**config.mk**
```make
export PLATFORM = asap7
export DESIGN_NAME = icache_refill_unit
export DESIGN_NICKNAME = d
export VERILOG_FILES = /design/src/rtl/cache_pkg.sv /design/src/rtl/refill_line_buffer.sv /design/src/rtl/icache_refill_unit.sv
export SDC_FILE = /design/constraint.sdc
export NUM_CORES = 1
export LEC_CHECK = 0
export BUFFER_PORTS_ARGS = -buffer_cell BUFx4_ASAP7_75t_R
export CORE_MARGIN = 1.2
export CORE_UTILIZATION = 45
export CORNER = BC
export DETAILED_ROUTE_END_ITERATION = 12
export HOLD_SLACK_MARGIN = 3.0
export MAX_ROUTING_LAYER = M5
export PLACE_DENSITY_LB_ADDON = 0.2
export SYNTH_ARGS = -nofsm -noshare
export SYNTH_HDL_FRONTEND = slang
export SYNTH_SLANG_ARGS = --single-unit
```
**constraint.sdc**
```tcl
# times in ps, capacitances in fF
create_clock -name clk -period 213 [get_ports clk]
set_clock_uncertainty 15 [all_clocks]
set_input_delay 42.6 -clock clk [delete_from_list [all_inputs] [get_ports clk]]
set_output_delay 42.6 -clock clk [all_outputs]
set_load 0.5 [all_outputs]
```
**src/rtl/cache_pkg.sv**
```systemverilog
// Shared refill-path types and AXI constants; the cache side reuses the line geometry.
// No logic here: enum, burst/size/resp encodings and line sizing only.
package cache_pkg;

  typedef enum logic [1:0] {
    ST_IDLE = 2'd0,
    ST_ADDR = 2'd1,
    ST_DATA = 2'd2,
    ST_DONE = 2'd3
  } refill_state_e;

  localparam logic [1:0] BURST_INCR       = 2'b01;
  localparam logic [2:0] SIZE_4B          = 3'b010;
  localparam logic [1:0] RESP_OKAY        = 2'b00;
  localparam int         LINE_OFFSET_BITS = 5;
  localparam int         BLOCK_WIDTH      = 256;

endpackage

```
**src/rtl/refill_line_buffer.sv**
```systemverilog
// Beat-slot line register: one BEAT_W slot per beat, written at the counter index.
// Zero latency to the flat line output; no backpressure, a write is taken whenever wr_en is high.
module refill_line_buffer #(
  parameter int BEAT_W = 32,
  parameter int BEATS  = 8,
  parameter int IDX_W  = $clog2(BEATS)
) (
  input  logic                    clk,
  input  logic                    rstn,
  input  logic                    wr_en,
  input  logic [IDX_W-1:0]        wr_idx,
  input  logic [BEAT_W-1:0]       wr_dat,
  output logic [BEATS*BEAT_W-1:0] line_dat
);

  logic [BEATS-1:0][BEAT_W-1:0] slot_q, slot_d;

  // Unwritten slots keep their value, so a short burst leaves the previous line's tail in place.
  always_comb begin
    slot_d = slot_q;
    for (int k = 0; k < BEATS; k++) begin
      if (wr_en && (wr_idx == IDX_W'(k))) begin
        slot_d[k] = wr_dat;
      end
    end
  end

  always_ff @(posedge clk or negedge rstn) begin
    if (!rstn) begin
      slot_q <= '0;
    end else begin
      slot_q <= slot_d;
    end
  end

  assign line_dat = slot_q;

endmodule

```
**src/rtl/icache_refill_unit.sv**
```systemverilog
// ICache line refill: one INCR burst per miss, beats packed into a line, one-cycle return pulse.
// Latency req->ret_valid is 10 cycles with no wait states; stalls on arready/rvalid, no queueing of rd_req.
module icache_refill_unit
  import cache_pkg::*;
#(
  parameter int         ADDR_W = 32,
  parameter int         BEAT_W = 32,
  parameter int         BEATS  = 8,
  parameter logic [3:0] AXI_ID = 4'h0
) (
  input  logic                    clk,
  input  logic                    rstn,
  input  logic                    rd_req,
  input  logic [ADDR_W-1:0]       rd_addr,
  output logic                    rd_rdy,
  output logic                    ret_valid,
  output logic                    ret_err,
  output logic [BEATS*BEAT_W-1:0] r_data,
  output logic                    arvalid,
  input  logic                    arready,
  output logic [ADDR_W-1:0]       araddr,
  output logic [7:0]              arlen,
  output logic [2:0]              arsize,
  output logic [1:0]              arburst,
  output logic [3:0]              arid,
  input  logic                    rvalid,
  output logic                    rready,
  input  logic [BEAT_W-1:0]       rdata,
  input  logic [1:0]              rresp,
  input  logic                    rlast
);

  localparam int LINE_W = BEATS * BEAT_W;
  localparam int OFS    = $clog2(LINE_W / 8);
  localparam int IDX_W  = $clog2(BEATS);

  refill_state_e     state_q, state_d;
  logic [ADDR_W-1:0] araddr_q, araddr_d;
  logic [IDX_W-1:0]  cnt_q, cnt_d;
  logic              err_q, err_d;
  logic              beat_wr;
  logic              last_slot;

  // Offset bits are dropped by line alignment; the geometry compare only ties the package sizing in.
  logic unused_ok;
  assign unused_ok = ^{rd_addr[OFS-1:0], (LINE_W == BLOCK_WIDTH), (OFS == LINE_OFFSET_BITS)};

  assign last_slot = (cnt_q == IDX_W'(BEATS - 1));

  always_comb begin
    state_d  = state_q;
    araddr_d = araddr_q;
    cnt_d    = cnt_q;
    err_d    = err_q;
    beat_wr  = 1'b0;
    case (state_q)
      ST_IDLE: begin
        if (rd_req) begin
          araddr_d = {rd_addr[ADDR_W-1:OFS], {OFS{1'b0}}};
          cnt_d    = '0;
          err_d    = 1'b0;
          state_d  = ST_ADDR;
        end
      end
      ST_ADDR: begin
        if (arready) begin
          state_d = ST_DATA;
        end
      end
      ST_DATA: begin
        if (rvalid) begin
          beat_wr = 1'b1;
          cnt_d   = cnt_q + 1'b1;
          if (rresp != RESP_OKAY) begin
            err_d = 1'b1;
          end
          // Either end marker closes the line; disagreement between them is a length error.
          if (rlast || last_slot) begin
            state_d = ST_DONE;
            if (rlast != last_slot) begin
              err_d = 1'b1;
            end
          end
        end
      end
      ST_DONE: begin
        state_d = ST_IDLE;
      end
      default: begin
        state_d = ST_IDLE;
      end
    endcase
  end

  always_ff @(posedge clk or negedge rstn) begin
    if (!rstn) begin
      state_q  <= ST_IDLE;
      araddr_q <= '0;
      cnt_q    <= '0;
      err_q    <= 1'b0;
    end else begin
      state_q  <= state_d;
      araddr_q <= araddr_d;
      cnt_q    <= cnt_d;
      err_q    <= err_d;
    end
  end

  refill_line_buffer #(
    .BEAT_W (BEAT_W),
    .BEATS  (BEATS),
    .IDX_W  (IDX_W)
  ) u_line_buf (
    .clk      (clk),
    .rstn     (rstn),
    .wr_en    (beat_wr),
    .wr_idx   (cnt_q),
    .wr_dat   (rdata),
    .line_dat (r_data)
  );

  assign rd_rdy    = (state_q == ST_IDLE);
  assign arvalid   = (state_q == ST_ADDR);
  assign rready    = (state_q == ST_DATA);
  assign ret_valid = (state_q == ST_DONE);
  assign ret_err   = (state_q == ST_DONE) && err_q;
  assign araddr    = araddr_q;
  assign arlen     = 8'(BEATS - 1);
  assign arsize    = SIZE_4B;
  assign arburst   = BURST_INCR;
  assign arid      = AXI_ID;

endmodule

```
; Yosys cells after proc, flatten, opt, wreduce, memory -nomap -nowiden
; Cells that the tools add are included.
[op_classes]
addsub = 1
n_mul = 0
div_mod_pow = 0
n_lt_le_gt_ge = 0
eq_ne = 15
n_shift = 0
muxes = 16
bitwise_logic = 0
reduce_logical = 17
[op_table]
columns = op, count
row1 = $eq A3 B3 Y1 const B, 4
row2 = $logic_and A1 B1 Y1, 9
row3 = $mux W2, 4
row4 = $pmux W2 S4, 1
row5 = $mux W1, 7
row6 = $eq A3 B2 Y1 const B, 2
row7 = $mux W3, 2
row8 = $pmux W3 S2, 1
row9 = $eq A2 B2 Y1 const B, 2
row10 = $ne A2 B1 Y1 const B, 2
row11 = $ne A2 B2 Y1 const B, 2
row12 = $reduce_and A4 Y1, 1
row13 = $reduce_bool A2 Y1, 2
row14 = $add A3 B1 Y3 const B, 1
row15 = $eq A3 B1 Y1 const B, 1
row16 = $logic_not A3 Y1, 1
row17 = $reduce_and A3 Y1, 1
row18 = $eq A2 B1 Y1 const B, 1
row19 = $logic_not A2 Y1, 1
row20 = $pmux W1 S2, 1
row21 = $reduce_and A2 Y1, 1
row22 = $logic_or A1 B1 Y1, 1
row23 = $ne A1 B1 Y1, 1
[totals]
reg_bits = 289
latch_bits = 0
ram_bits = 0
rom_bits = 0
input_bits = 72
mem_count = 0

; Logic depth before layout (Yosys ltp)
; Gate-level depths: netlist (run 1).
[depth]
ltp_word = 6
mapped_depth = 7
ltp_nobuf = 4

; By module
; From an unflattened synthesis (run 1), not the netlist that was laid out.
[unflattened]
hier_cells = 1327
area_unflattened_um2 = 192.923
[modules_own_cells]
columns = module, instances, cells_per_inst, area_per_inst_um2
row1 = refill_line_buffer, 1, 1148, 168.574
row2 = icache_refill_unit, 1, 179, 24.349

; Worst setup path before layout (run 1)
; No wires, ideal clock.
[synth_path]
kind = flip-flop to flip-flop
start = register cnt_q[1]
end = register u_line_buf.slot_q (netlist bit u_line_buf.line_dat[53])
arrival_ps = 166.7
t_required_ps = 183.3
path_slack_ps = 16.6
path_stages_with_launch = 8
n_path_buf = 3
cell_sequence = DFFASRHQNx1 BUFx6f INVx1 OR5x1 BUFx3 BUFx6f NAND2x1 OA21x2
[synth_between]
elab_chain_cells = 2
[synth_lines]
columns = element, line
row1 = start: declaration, icache_refill_unit.sv:39  ; logic [IDX_W-1:0] cnt_q, cnt_d;
row2 = start signal: assignment, icache_refill_unit.sv:104  ; cnt_q <= cnt_d;
row3 = $eq A3 B1 Y1, refill_line_buffer.sv:22  ; if (wr_en && (wr_idx == IDX_W'(k))) begin
row4 = $logic_and A1 B1 Y1, refill_line_buffer.sv:22
row5 = end signal: assignment, refill_line_buffer.sv:32  ; slot_q <= slot_d;
row6 = end: declaration, refill_line_buffer.sv:16  ; logic [BEATS-1:0][BEAT_W-1:0] slot_q, slot_d;
; Every way passes these cells.
; A chain may end at the register's enable or synchronous reset.

; Worst setup path after layout (run 1)
[layout_path]
start = register state_q[0]
end = output port ret_err
[layout_between]
elab_chain_cells = 2
[layout_lines]
columns = element, line
row1 = start: declaration, icache_refill_unit.sv:37  ; refill_state_e state_q, state_d;
row2 = start signal: assignment, icache_refill_unit.sv:102  ; state_q <= state_d;
row3 = $eq A2 B2 Y1, icache_refill_unit.sv:126  ; assign ret_err = (state_q == ST_DONE) && err_q;
row4 = $logic_and A1 B1 Y1, icache_refill_unit.sv:126
row5 = end: declaration, icache_refill_unit.sv:17  ; output logic ret_err,
; Every way passes these cells.

==> results of run 1 <==
## synthesized netlist by cell type, drive strengths merged, types with 3 or more instances
cell,instances
BUF,89
INV,292
NOR2,227
DFFASRHQN,289
OR3,5
NAND2,33
AND3,5
AND2,29
AO21,256
AND4,3
OA21,35
## report_power, final
part / leakage, uW / internal, uW / switching, uW
clock network: 0.00682 / 935 / 711
logic: 0.119 / 2440 / 1340
registers: 0.0361 / 3140 / 557
total: 0.162 / 6520 / 2610
## sequential cells by signal, summed over array words and instances, names as in the netlist
signal / flops
araddr: 27
cnt_q: 3
err_q: 1
state_q: 2
u_line_buf.line_dat: 256
## layout make-up
cell class / count / area, um2
fillers: 2063 / 144
flip-flops and latches: 289 / 110
repair buffers: 572 / 57.1
multi-input cells: 603 / 56.6
tie cells: 311 / 13.6
inverters: 292 / 12.8
clock buffers: 51 / 7.90
well taps: 148 / 4.32
clock inverters: 2 / 0.160
## cell families (layout without fill, tap and decap cells)
kind of cell | after synthesis | count (layout) | synth area share [%]
buffers and inverters | 381 | 917 | 12.1
AOI/OAI and AO/OA | 295 | 295 | 14.6
xor gates and xnor gates | 1 | 1 | 0.0859
other | 2 | 311 | 0.0468
DFF | 289 | 289 | 58.7
and+or+nand+nor | 307 | 307 | 14.5
## through the flow
stage | TNS [ps] | setup slack [ps] | hold WS, ps | instances | power (uW)
2_1_floorplan | 0 | 16.6 | 10.7 | 1584 | 5560
3_3_place_gp | 0 | 3.99 | 32.6 | 2049 | 7200
3_5_place_dp | 0 | 1.79 | 32.7 | 2049 | 7230
4_1_cts | -108 | -26.0 | 3.55 | 2239 | 8960
5_1_grt | -529 | -29.1 | 3.68 | 2268 | 9440
6_report | -351 | -21.0 | 8.33 | 2268 | 9130
## worst max-delay path: cells and delay by family (launching register included)
kind                   cells  cell delay [ps]
flip-flops                 1               45
buffers and inverters      3               40
AND/OR/NAND/NOR            1               20
## worst paths after layout
kind	endpoint	slack (ps)
worst min-delay path	state_q[0]	8
min in group asynchronous	state_q[1]	9
worst max register to register	u_line_buf.line_dat[46]	-12
max in group asynchronous	u_line_buf.line_dat[150]	124
worst min register to register	araddr[27]	33
worst max-delay path	ret_err	-21
## repair_timing
action | in CTS | in global routing
pin swaps | 2 | 3
endpoints found under the hold margin | 349 | 0
hold buffers | 132 | 0
gates resized for setup | 6 | 87
setup buffers | 5 | 22
cloned | 0 | 7
setup endpoints to repair | 5 | 65
## routing by layer
| metal | global-route usage, % | share of wire, % |
|---|---|---|
| M2 | 25.3 | 36 |
| M3 | 21.2 | 46 |
| M4 | 4.22 | 13 |
| M5 | 3.02 | 4.7 |
| M6 | - | 0 |
| M7 | - | 0 |
==> flow_metrics.py, run 1 <==
metrics = {
    "outcome": {
        "status": "finished, violations left",
        "violations": "setup timing",
    },
    "sta": {
        "fmax_mhz": 4270,
        "max-slew-margin-rel_pct": 63.0,
        "tightest_slew_ps": 118,
        "rsz0062_at_grt": "true",
        "post-route-worst-setup-slack_ps": -21.0,
        "hold_violations": 0,
        "finalCritPeriodShare_pct": 110,
        "slew_viol_final": 0,
        "finalSetupViolCount": 37,
        "finalCriticalPeriod_ps": 234,
    },
    "placed_design": {
        "gp_congestion": 0.619,
        "dp_hpwl_um": 3380,
        "placed_cell_area_um2": 237,
        "io_buffers": 354,
    },
    "global_route": {
        "overflow": 0,
        "grt_pass1_wl_um": 7130,
        "grt_pass1_vias": 12900,
        "grt_max_degree": 50,
        "grt_usage_pct": 14.2,
    },
    "route": {
        "route.layer.m2.wl_um": 1740,
        "drc": 0,
        "final_antenna_net_count": 0,
        "drt_wl_total_um": 4860,
        "drt_iter0_drc": 344,
        "vias": 13900,
        "drt_pre_antenna_iters": 4,
        "wl_m3_um": 2240,
        "avgViaCountPerCell": 6.12,
        "wl_per_cell_um": 2.14,
        "wl_m4_um": 647,
    },
    "clocking": {
        "clk_latency_ps": 71,
        "path_clk_slew_ps": 12,
        "cts-htree-levels": 2,
        "clock-root-buffer": "BUFx4",
        "cts-buffers-inserted": 35,
        "clock_path_buffers": 3,
        "clock_sinks": 289,
        "cts_tree": "done",
    },
    "worst_setup_path": {
        "slowest_delay_ps": 45,
        "required_ps": 155,
        "start_kind": "flop",
        "worstPathArrival_ps": 176,
        "crit_type": "reg2out",
        "reg2regPathDepth": 7,
        "critPathLaunch": "state_q[0]",
        "crit_fanout": 8,
        "crit_path_top_delay_cell": "DFFASRHQNx1",
        "reg2reg_from": "state_q[0]",
        "cp_cell_sequence": "BUFx6f, OR3x1, INVx1, BUFx4f",
        "end_kind": "output port",
    },
    "synth": {
        "ys_warn_count": 1,
        "synth.area.top_cells": "DFFASRHQNx1 (59%), NOR2x1 (11%), AO21x1 (9.4%), INVx1 (6.8%), AO21x2 (3.1%)",
        "synth-seq-cells": 289,
        "synth_top_area_share_pct": 58.7,
        "ys_seq_area_share_pct": 58.7,
        "async_reset_ff_share_pct": 100,
        "syn_inst": 1275,
        "netlist_area_um2": 187,
        "synth.avg_cell_area_um2": 0.146,
        "synth_cell_types": 28,
        "synth_top_cell_by_area": "DFFASRHQNx1",
        "synthFlopType": "DFFASRHQNx1",
    },
    "floorplanning": {
        "std_cell_rows": 74,
        "start_util_pct": 46.0,
        "die_y_um": 22.8,
        "floorplan.die_area_um2": 519,
        "io_pins": 382,
        "core_region_area_um2": 406,
        "die_w_um": 22.8,
    },
    "cells_and_area": {
        "stdcell_area_um2": 262,
        "final_common_cell": "BUFx4",
        "drive_gt1_share_pct": 36.9,
        "n_antenna_cell": 0,
        "nets": 2176,
        "areaGrowthSynthToFinish_pct": 40.3,
        "final_cell_mix": "BUFx4 (337), TIEHIx1 (294), INVx1 (291)",
        "finish.utilization_pct": 64.6,
    },
    "power": {
        "p_per_area_nw_per_um2": 34800,
        "ir_drop_mv": 10.0,
        "leakagePower_uw": 0.162,
    },
    "min_path": {
        "hold_start": "arready",
        "min_path_cells": 5,
        "hold_class": "in2reg",
    },
    "run": {
        "maxCapViolCount": 0,
    },
}
Note: power is estimated with default switching activity, not from simulation.
==> run 2, diff against run 1 <==
- clock period: 213 -> 282 ps (I/O delays scaled with it)
==> run 2 against run 1 <==
Effect of this change:
- the run now ends clean
- register-to-register slack better by 52 ps
- total power is 26% lower
- via count is 2.1% lower
- design area is 3.7% lower
- routed wire length is 3.1% lower
- critical path depth stayed put
- sequential share of layout area is 1.6 points higher
- global-route usage is 0.20 points lower
- sequential cell count stayed put
- worst hold slack better by 0.19 ps
- worst setup slack better by 39 ps
==> flow_metrics.py, run 2 (synthesis results as in run 1) <==
metrics = {
    "outcome": {
        "status": "completed",
    },
    "floorplanning": {
        "die_y_um": 22.8,
        "start_util_pct": 46.0,
        "die_w_um": 22.8,
        "floorplan.die_area_um2": 519,
        "io_pins": 382,
        "std_cell_rows": 74,
        "core_region_area_um2": 406,
    },
    "worst_setup_path": {
        "critPathBufInv": 3,
        "reg2regPathDepth": 5,
        "required_ps": 211,
        "end_kind": "output port",
        "cp_num_cells": 4,
        "crit_type": "reg2out",
        "r2r_setup_slack_ps": 39,
        "worstPathArrival_ps": 192,
        "cp_cell_sequence": "BUFx3, OR3x1, INVx1, BUFx4",
        "slowest_delay_ps": 51,
        "crit_fanout": 7,
        "cp_top_family": "flip-flops",
        "start_kind": "flop",
        "crit_path_top_delay_cell": "DFFASRHQNx1",
    },
    "route": {
        "avgViaCountPerCell": 6.17,
        "drt_wl_total_um": 4710,
        "vias": 13600,
        "drt_iter0_drc": 336,
        "drc": 0,
        "final_antenna_net_count": 0,
        "drt_pre_antenna_iters": 4,
        "wl_per_cell_um": 2.14,
    },
    "power": {
        "ir_drop_mv": 6.94,
        "leakagePower_uw": 0.149,
        "p_per_area_nw_per_um2": 26700,
        "combPwrFrac_pct": 39.5,
        "p_int_uw": 4840,
        "pwr-share-seq_pct": 41.4,
        "p_sw_share_pct": 28.1,
        "p_sw_uw": 1890,
        "pwr-share-clk_pct": 19.2,
    },
    "placed_design": {
        "io_buffers": 354,
        "placed_cell_area_um2": 236,
        "gp_congestion": 0.608,
        "dp_hpwl_um": 3330,
    },
    "sta": {
        "slew_viol_final": 0,
        "tightest_slew_ps": 166,
        "finalCritPeriodShare_pct": 93.6,
        "rsz0062_at_grt": "false",
        "fmax_mhz": 3790,
        "holdWs_ps": 8.53,
        "hold_violations": 0,
        "finalSetupViolCount": 0,
        "setup_tns_ps": 0,
        "finalCriticalPeriod_ps": 264,
        "max-slew-margin-rel_pct": 48.1,
    },
    "clocking": {
        "cts-buffers-inserted": 34,
        "cts_tree": "done",
        "clock_path_buffers": 3,
        "cts-htree-levels": 2,
        "clk_latency_ps": 72,
        "clock-root-buffer": "BUFx4",
        "clock_sinks": 289,
        "path_clk_slew_ps": 12,
    },
    "cells_and_area": {
        "seq_area_um2": 110,
        "n_antenna_cell": 0,
        "areaGrowthSynthToFinish_pct": 35.1,
        "nets": 2108,
        "final_cell_mix": "BUFx4 (358), TIEHIx1 (294), INVx1 (292)",
        "final_common_cell": "BUFx4",
        "largest_register_ffs": 256,
        "num-fill-cells": 2099,
        "multi_input_comb_area_um2": 55.0,
        "stdcell_area_um2": 252,
        "drive_gt1_share_pct": 33.6,
    },
    "global_route": {
        "overflow": 0,
        "grt_pass1_wl_um": 7000,
        "grt_usage_pct": 14.0,
        "grt_max_degree": 46,
        "grt_pass1_vias": 12500,
    },
    "min_path": {
        "hold_class": "in2reg",
        "min_path_cells": 3,
    },
    "run": {
        "maxCapViolCount": 0,
    },
}
[run 2: changes by cell type in the layout (fill, tap and decap cells not counted), moves of 21 or more]
| cell | previous run | this run |
|---|---|---|
| BUFx2 | 141 | 118 |
| NAND2x1 | 11 | 33 |
| BUFx4 | 337 | 358 |
| NAND2x2 | 22 | 0 |
| BUFx4f | 22 | 0 |
| BUFx3 | 47 | 24 |
[run 2: power by group through the flow]
| stage | Clock (uW) | Combinational [uW] | Sequential [uW] |
|---|---|---|---|
| finish | 1290 | 2660 | 2780 |
| global route | 1350 | 2800 | 2810 |
| CTS | 1300 | 2670 | 2780 |
| detailed placement | 0 | 2620 | 2820 |
| global placement | 0 | 2600 | 2820 |
| floorplan | 0 | 1450 | 2750 |
[run 2: what timing repair did]
item,4_1_cts,5_1_grt
endpoints found under the setup margin,2,1
endpoints found under the hold margin,333,63
resized for setup,0,0
pin swaps,0,0
setup buffers,1,2
hold buffers,92,19
[run 2: final cells by class]
type,instances,area share [%]
clock buffers,54,3.36
inverters,292,5.06
multi-input cells,603,21.8
flip-flops and latches,289,43.4
well taps,148,1.71
tie cells,311,5.39
repair buffers,505,19.3
[run 2: worst paths after layout]
path	startpoint	to
max in group asynchronous	rstn	u_line_buf.line_dat[227]
min in group asynchronous	rstn	araddr[18]
min reg2reg	err_q	err_q
min	rdata[15]	u_line_buf.line_dat[239]
max reg2reg	cnt_q[2]	u_line_buf.line_dat[40]
max	state_q[0]	ret_err
[run 2: worst register-to-register path: stages (launching register included)]
cell and delay, ps:
DFFASRHQNx1 68, INVx1 17, OR5x2 49, BUFx3 36, NAND2x1 24, OA21x2 17
[run 2: stage by stage]
| step | power [uW] | cells | worst slack, ps | util, % |
|---|---|---|---|---|
| 3_3_place_gp | 5420 | 2034 | 38.5 | 58.1 |
| 4_1_cts | 6750 | 2181 | 5.12 | 61.8 |
| 6_report | 6730 | 2202 | 18.1 | 62.2 |
| 2_1_floorplan | 4200 | 1584 | 75.8 | - |
| 3_5_place_dp | 5430 | 2034 | 35.9 | 58.1 |
| 5_1_grt | 6970 | 2202 | 8.06 | 62.2 |
[run 2: per-layer routing]
layer	global-route usage, %	vias to the layer above	wire length [um]
M5	3.30	0	236
M1	-	4997	-
M7	-	-	0
M6	-	0	0
M2	24.4	7358	1640
M4	4.79	250	649
M3	20.7	985	2180
==> run 3, diff against run 2 <==
- SYNTH_HIERARCHICAL: default -> 1
- SYNTH_MINIMUM_KEEP_SIZE: default -> 0
==> run 3 against run 2 <==
Effect of this change:
- first-iteration DRC count up 2.1%
- sequential share of layout area shrank 0.56 points
- sequential cell count stayed put
- design area increased by 1.3%
- clock power is 5% higher
- via count is 13% higher
- cell count barely moved
- area after synthesis up 3.3%
- critical endpoint is now arvalid
- largest power group is now combinational logic
==> flow_metrics.py, run 3 <==
metrics = {
    "worst_setup_path": {
        "reg2reg_from": "cnt_q[1]",
        "start_kind": "flop",
        "crit_type": "reg2out",
        "end_kind": "output port",
        "r2r_end": "u_line_buf/line_dat[83]",
        "crit_path_top_delay_cell": "DFFASRHQNx1",
        "worstPathArrival_ps": 195,
        "cp_cell_sequence": "INVx1, AND2x2, BUFx4",
        "required_ps": 211,
        "critPathLaunch": "state_q[0]",
        "reg2regPathDepth": 5,
        "crit_fanout": 8,
        "slowest_delay_ps": 60,
        "r2r_setup_slack_ps": 21,
        "cp-endpoint": "arvalid",
    },
    "power": {
        "pwr-share-clk_pct": 21.2,
        "ir_drop_mv": 7.13,
        "p_sw_share_pct": 33.3,
        "p_per_area_nw_per_um2": 25000,
        "leakagePower_uw": 0.132,
        "combPwrFrac_pct": 43.8,
        "pwr-share-seq_pct": 35.1,
        "p_int_uw": 4260,
        "p_sw_uw": 2130,
    },
    "sta": {
        "finalCriticalPeriod_ps": 266,
        "tightest_slew_ps": 205,
        "finalSetupViolCount": 0,
        "hold_violations": 0,
        "rsz0062_at_grt": "false",
        "fmax_mhz": 3760,
        "setup_tns_ps": 0,
        "slew_viol_final": 0,
        "finalCritPeriodShare_pct": 94.4,
        "max-slew-margin-rel_pct": 35.8,
    },
    "synth": {
        "syn_inst": 1327,
        "netlist_area_um2": 193,
        "synthFlopType": "DFFASRHQNx1",
        "ys_warn_count": 33,
        "yosys-top-cells-count": "INVx1 (291), DFFASRHQNx1 (289), AO21x1 (227), AND4x1 (129), BUFx2 (79)",
        "synth-seq-cells": 289,
        "synth_cell_types": 30,
        "synthMostInstantiatedCell": "INVx1",
        "synth.avg_cell_area_um2": 0.145,
        "async_reset_ff_share_pct": 100,
        "ys_seq_area_share_pct": 56.8,
        "synth.area.top_cells": "DFFASRHQNx1 (57%), AO21x1 (10%), AND4x1 (6.8%), INVx1 (6.6%), AND5x1 (3.9%)",
        "synth_top_cell_by_area": "DFFASRHQNx1",
        "synth_top_area_share_pct": 56.8,
    },
    "clocking": {
        "clock-root-buffer": "BUFx4",
        "cts-buffers-inserted": 35,
        "cts_tree": "done",
        "cts_resized": 0,
        "path_clk_slew_ps": 12,
        "clock_sinks": 289,
        "clk_latency_ps": 71,
        "clock_path_buffers": 3,
        "cts-htree-levels": 2,
    },
    "cells_and_area": {
        "multi_input_comb_area_um2": 58.1,
        "final_cell_mix": "BUFx4 (358), TIEHIx1 (294), INVx1 (289), DFFASRHQNx1 (289), AO21x1 (227)",
        "largest_register_ffs": 256,
        "nets": 2101,
        "drive_gt1_share_pct": 30.8,
        "num-fill-cells": 2248,
        "final_cells": 2204,
        "areaGrowthSynthToFinish_pct": 32.5,
        "n_antenna_cell": 0,
        "seq_area_um2": 110,
        "final_common_cell": "BUFx4",
    },
    "placed_design": {
        "gp_congestion": 0.616,
        "dpl.cell_count": 2047,
        "dp_hpwl_um": 3840,
        "io_buffers": 354,
    },
    "route": {
        "vias": 15400,
        "wl_per_cell_um": 2.54,
        "drt_iter0_drc": 343,
        "drt_pre_antenna_iters": 5,
        "final_antenna_net_count": 0,
        "drc": 0,
        "avgViaCountPerCell": 6.97,
        "drt_wl_total_um": 5600,
    },
    "floorplanning": {
        "die_y_um": 23.1,
        "std_cell_rows": 76,
        "die_w_um": 23.1,
        "start_util_pct": 45.6,
        "floorplan.die_area_um2": 534,
        "io_pins": 382,
        "core_region_area_um2": 423,
    },
    "global_route": {
        "grt_pass1_wl_um": 8250,
        "grt_usage_pct": 16.0,
        "use_m2_pct": 27.9,
        "grt_pass1_vias": 14000,
        "use_m3_pct": 24.1,
        "grtUsagem4_pct": 5.42,
        "overflow": 0,
        "grt.busiest_layer": "M2",
        "grt_max_degree": 79,
    },
    "min_path": {
        "hold_class": "in2reg",
    },
    "outcome": {
        "status": "completed",
    },
    "run": {
        "maxCapViolCount": 0,
    },
}
run 3: layout make-up:
cell class / instances / area share (%)
clock buffer: 59 / 3.51
clock inverter: 1 / 0.0399
inverter: 295 / 5.09
multi-input combinational: 603 / 22.7
sequential: 289 / 42.8
tap: 152 / 1.73
tie: 311 / 5.32
timing repair buffer: 494 / 18.7
run 3: power by group through the flow:
| stage | Clock [uW] | Combinational (uW) | Sequential (uW) |
|---|---|---|---|
| floorplan | 0 | 1650 | 2230 |
| global placement | 0 | 2740 | 2260 |
| detailed placement | 0 | 2750 | 2260 |
| CTS | 1360 | 2790 | 2240 |
| global route | 1410 | 2920 | 2260 |
| finish | 1350 | 2800 | 2240 |
run 3: per-layer routing:
metal | vias up | wire, um
M7 | - | 0
M6 | 0 | 0
M5 | 0 | 215
M4 | 262 | 724
M3 | 1244 | 2640
M2 | 8406 | 2020
M1 | 5455 | -
run 3: worst min-delay path by stage:
stage                    from                  endpoint  slack [ps]  cells after the start
floorplan                rstn                araddr[10]          24                      0
global placement     cnt_q[2]                  cnt_q[2]          27                      1
detailed placement   cnt_q[2]                  cnt_q[2]          29                      1
CTS                   arready                state_q[0]           3                      4
global route         rdata[7]  u_line_buf/line_dat[231]           3                      3
finish              rdata[10]  u_line_buf/line_dat[234]          10                      3
run 3: critical path: cells and delay by family, from the launching register on:
| family | cells | cell delay [ps] |
|---|---|---|
| simple gates | 1 | 23 |
| buf+inv | 2 | 40 |
| flops | 1 | 60 |
run 3: repair_timing:
item	4_1_cts	5_1_grt
hold buffers	95	2
setup buffers	0	0
endpoints found under the hold margin	218	2
run 3: stage by stage:
step / power [uW] / instance area (um2) / util [%] / worst slack [ps] / hold WS, ps
4_1_cts: 6390 / 256 / 60.4 / 11.2 / 3.03
5_1_grt: 6590 / 256 / 60.4 / 3.06 / 3.21
6_report: 6380 / 256 / 60.4 / 15.9 / 10.2
2_1_floorplan: 3890 / 206 / - / 49.3 / 24.5
3_3_place_gp: 5000 / 240 / 56.6 / 32.7 / 27.2
3_5_place_dp: 5020 / 240 / 56.6 / 29.3 / 28.8
run 3: kinds of logic (layout without fill, tap and decap cells):
family                    after synthesis  after routing  share of synthesized area (%)
other                                   3            311                         0.0680
xor gates and xnor gates                1              1                         0.0907
AOI/OAI and AO/OA                     291            291                           13.8
and+or+nand+nor                       311            311                           16.2
buffers and inverters                 432            849                           13.1
DFF                                   289            289                           56.8
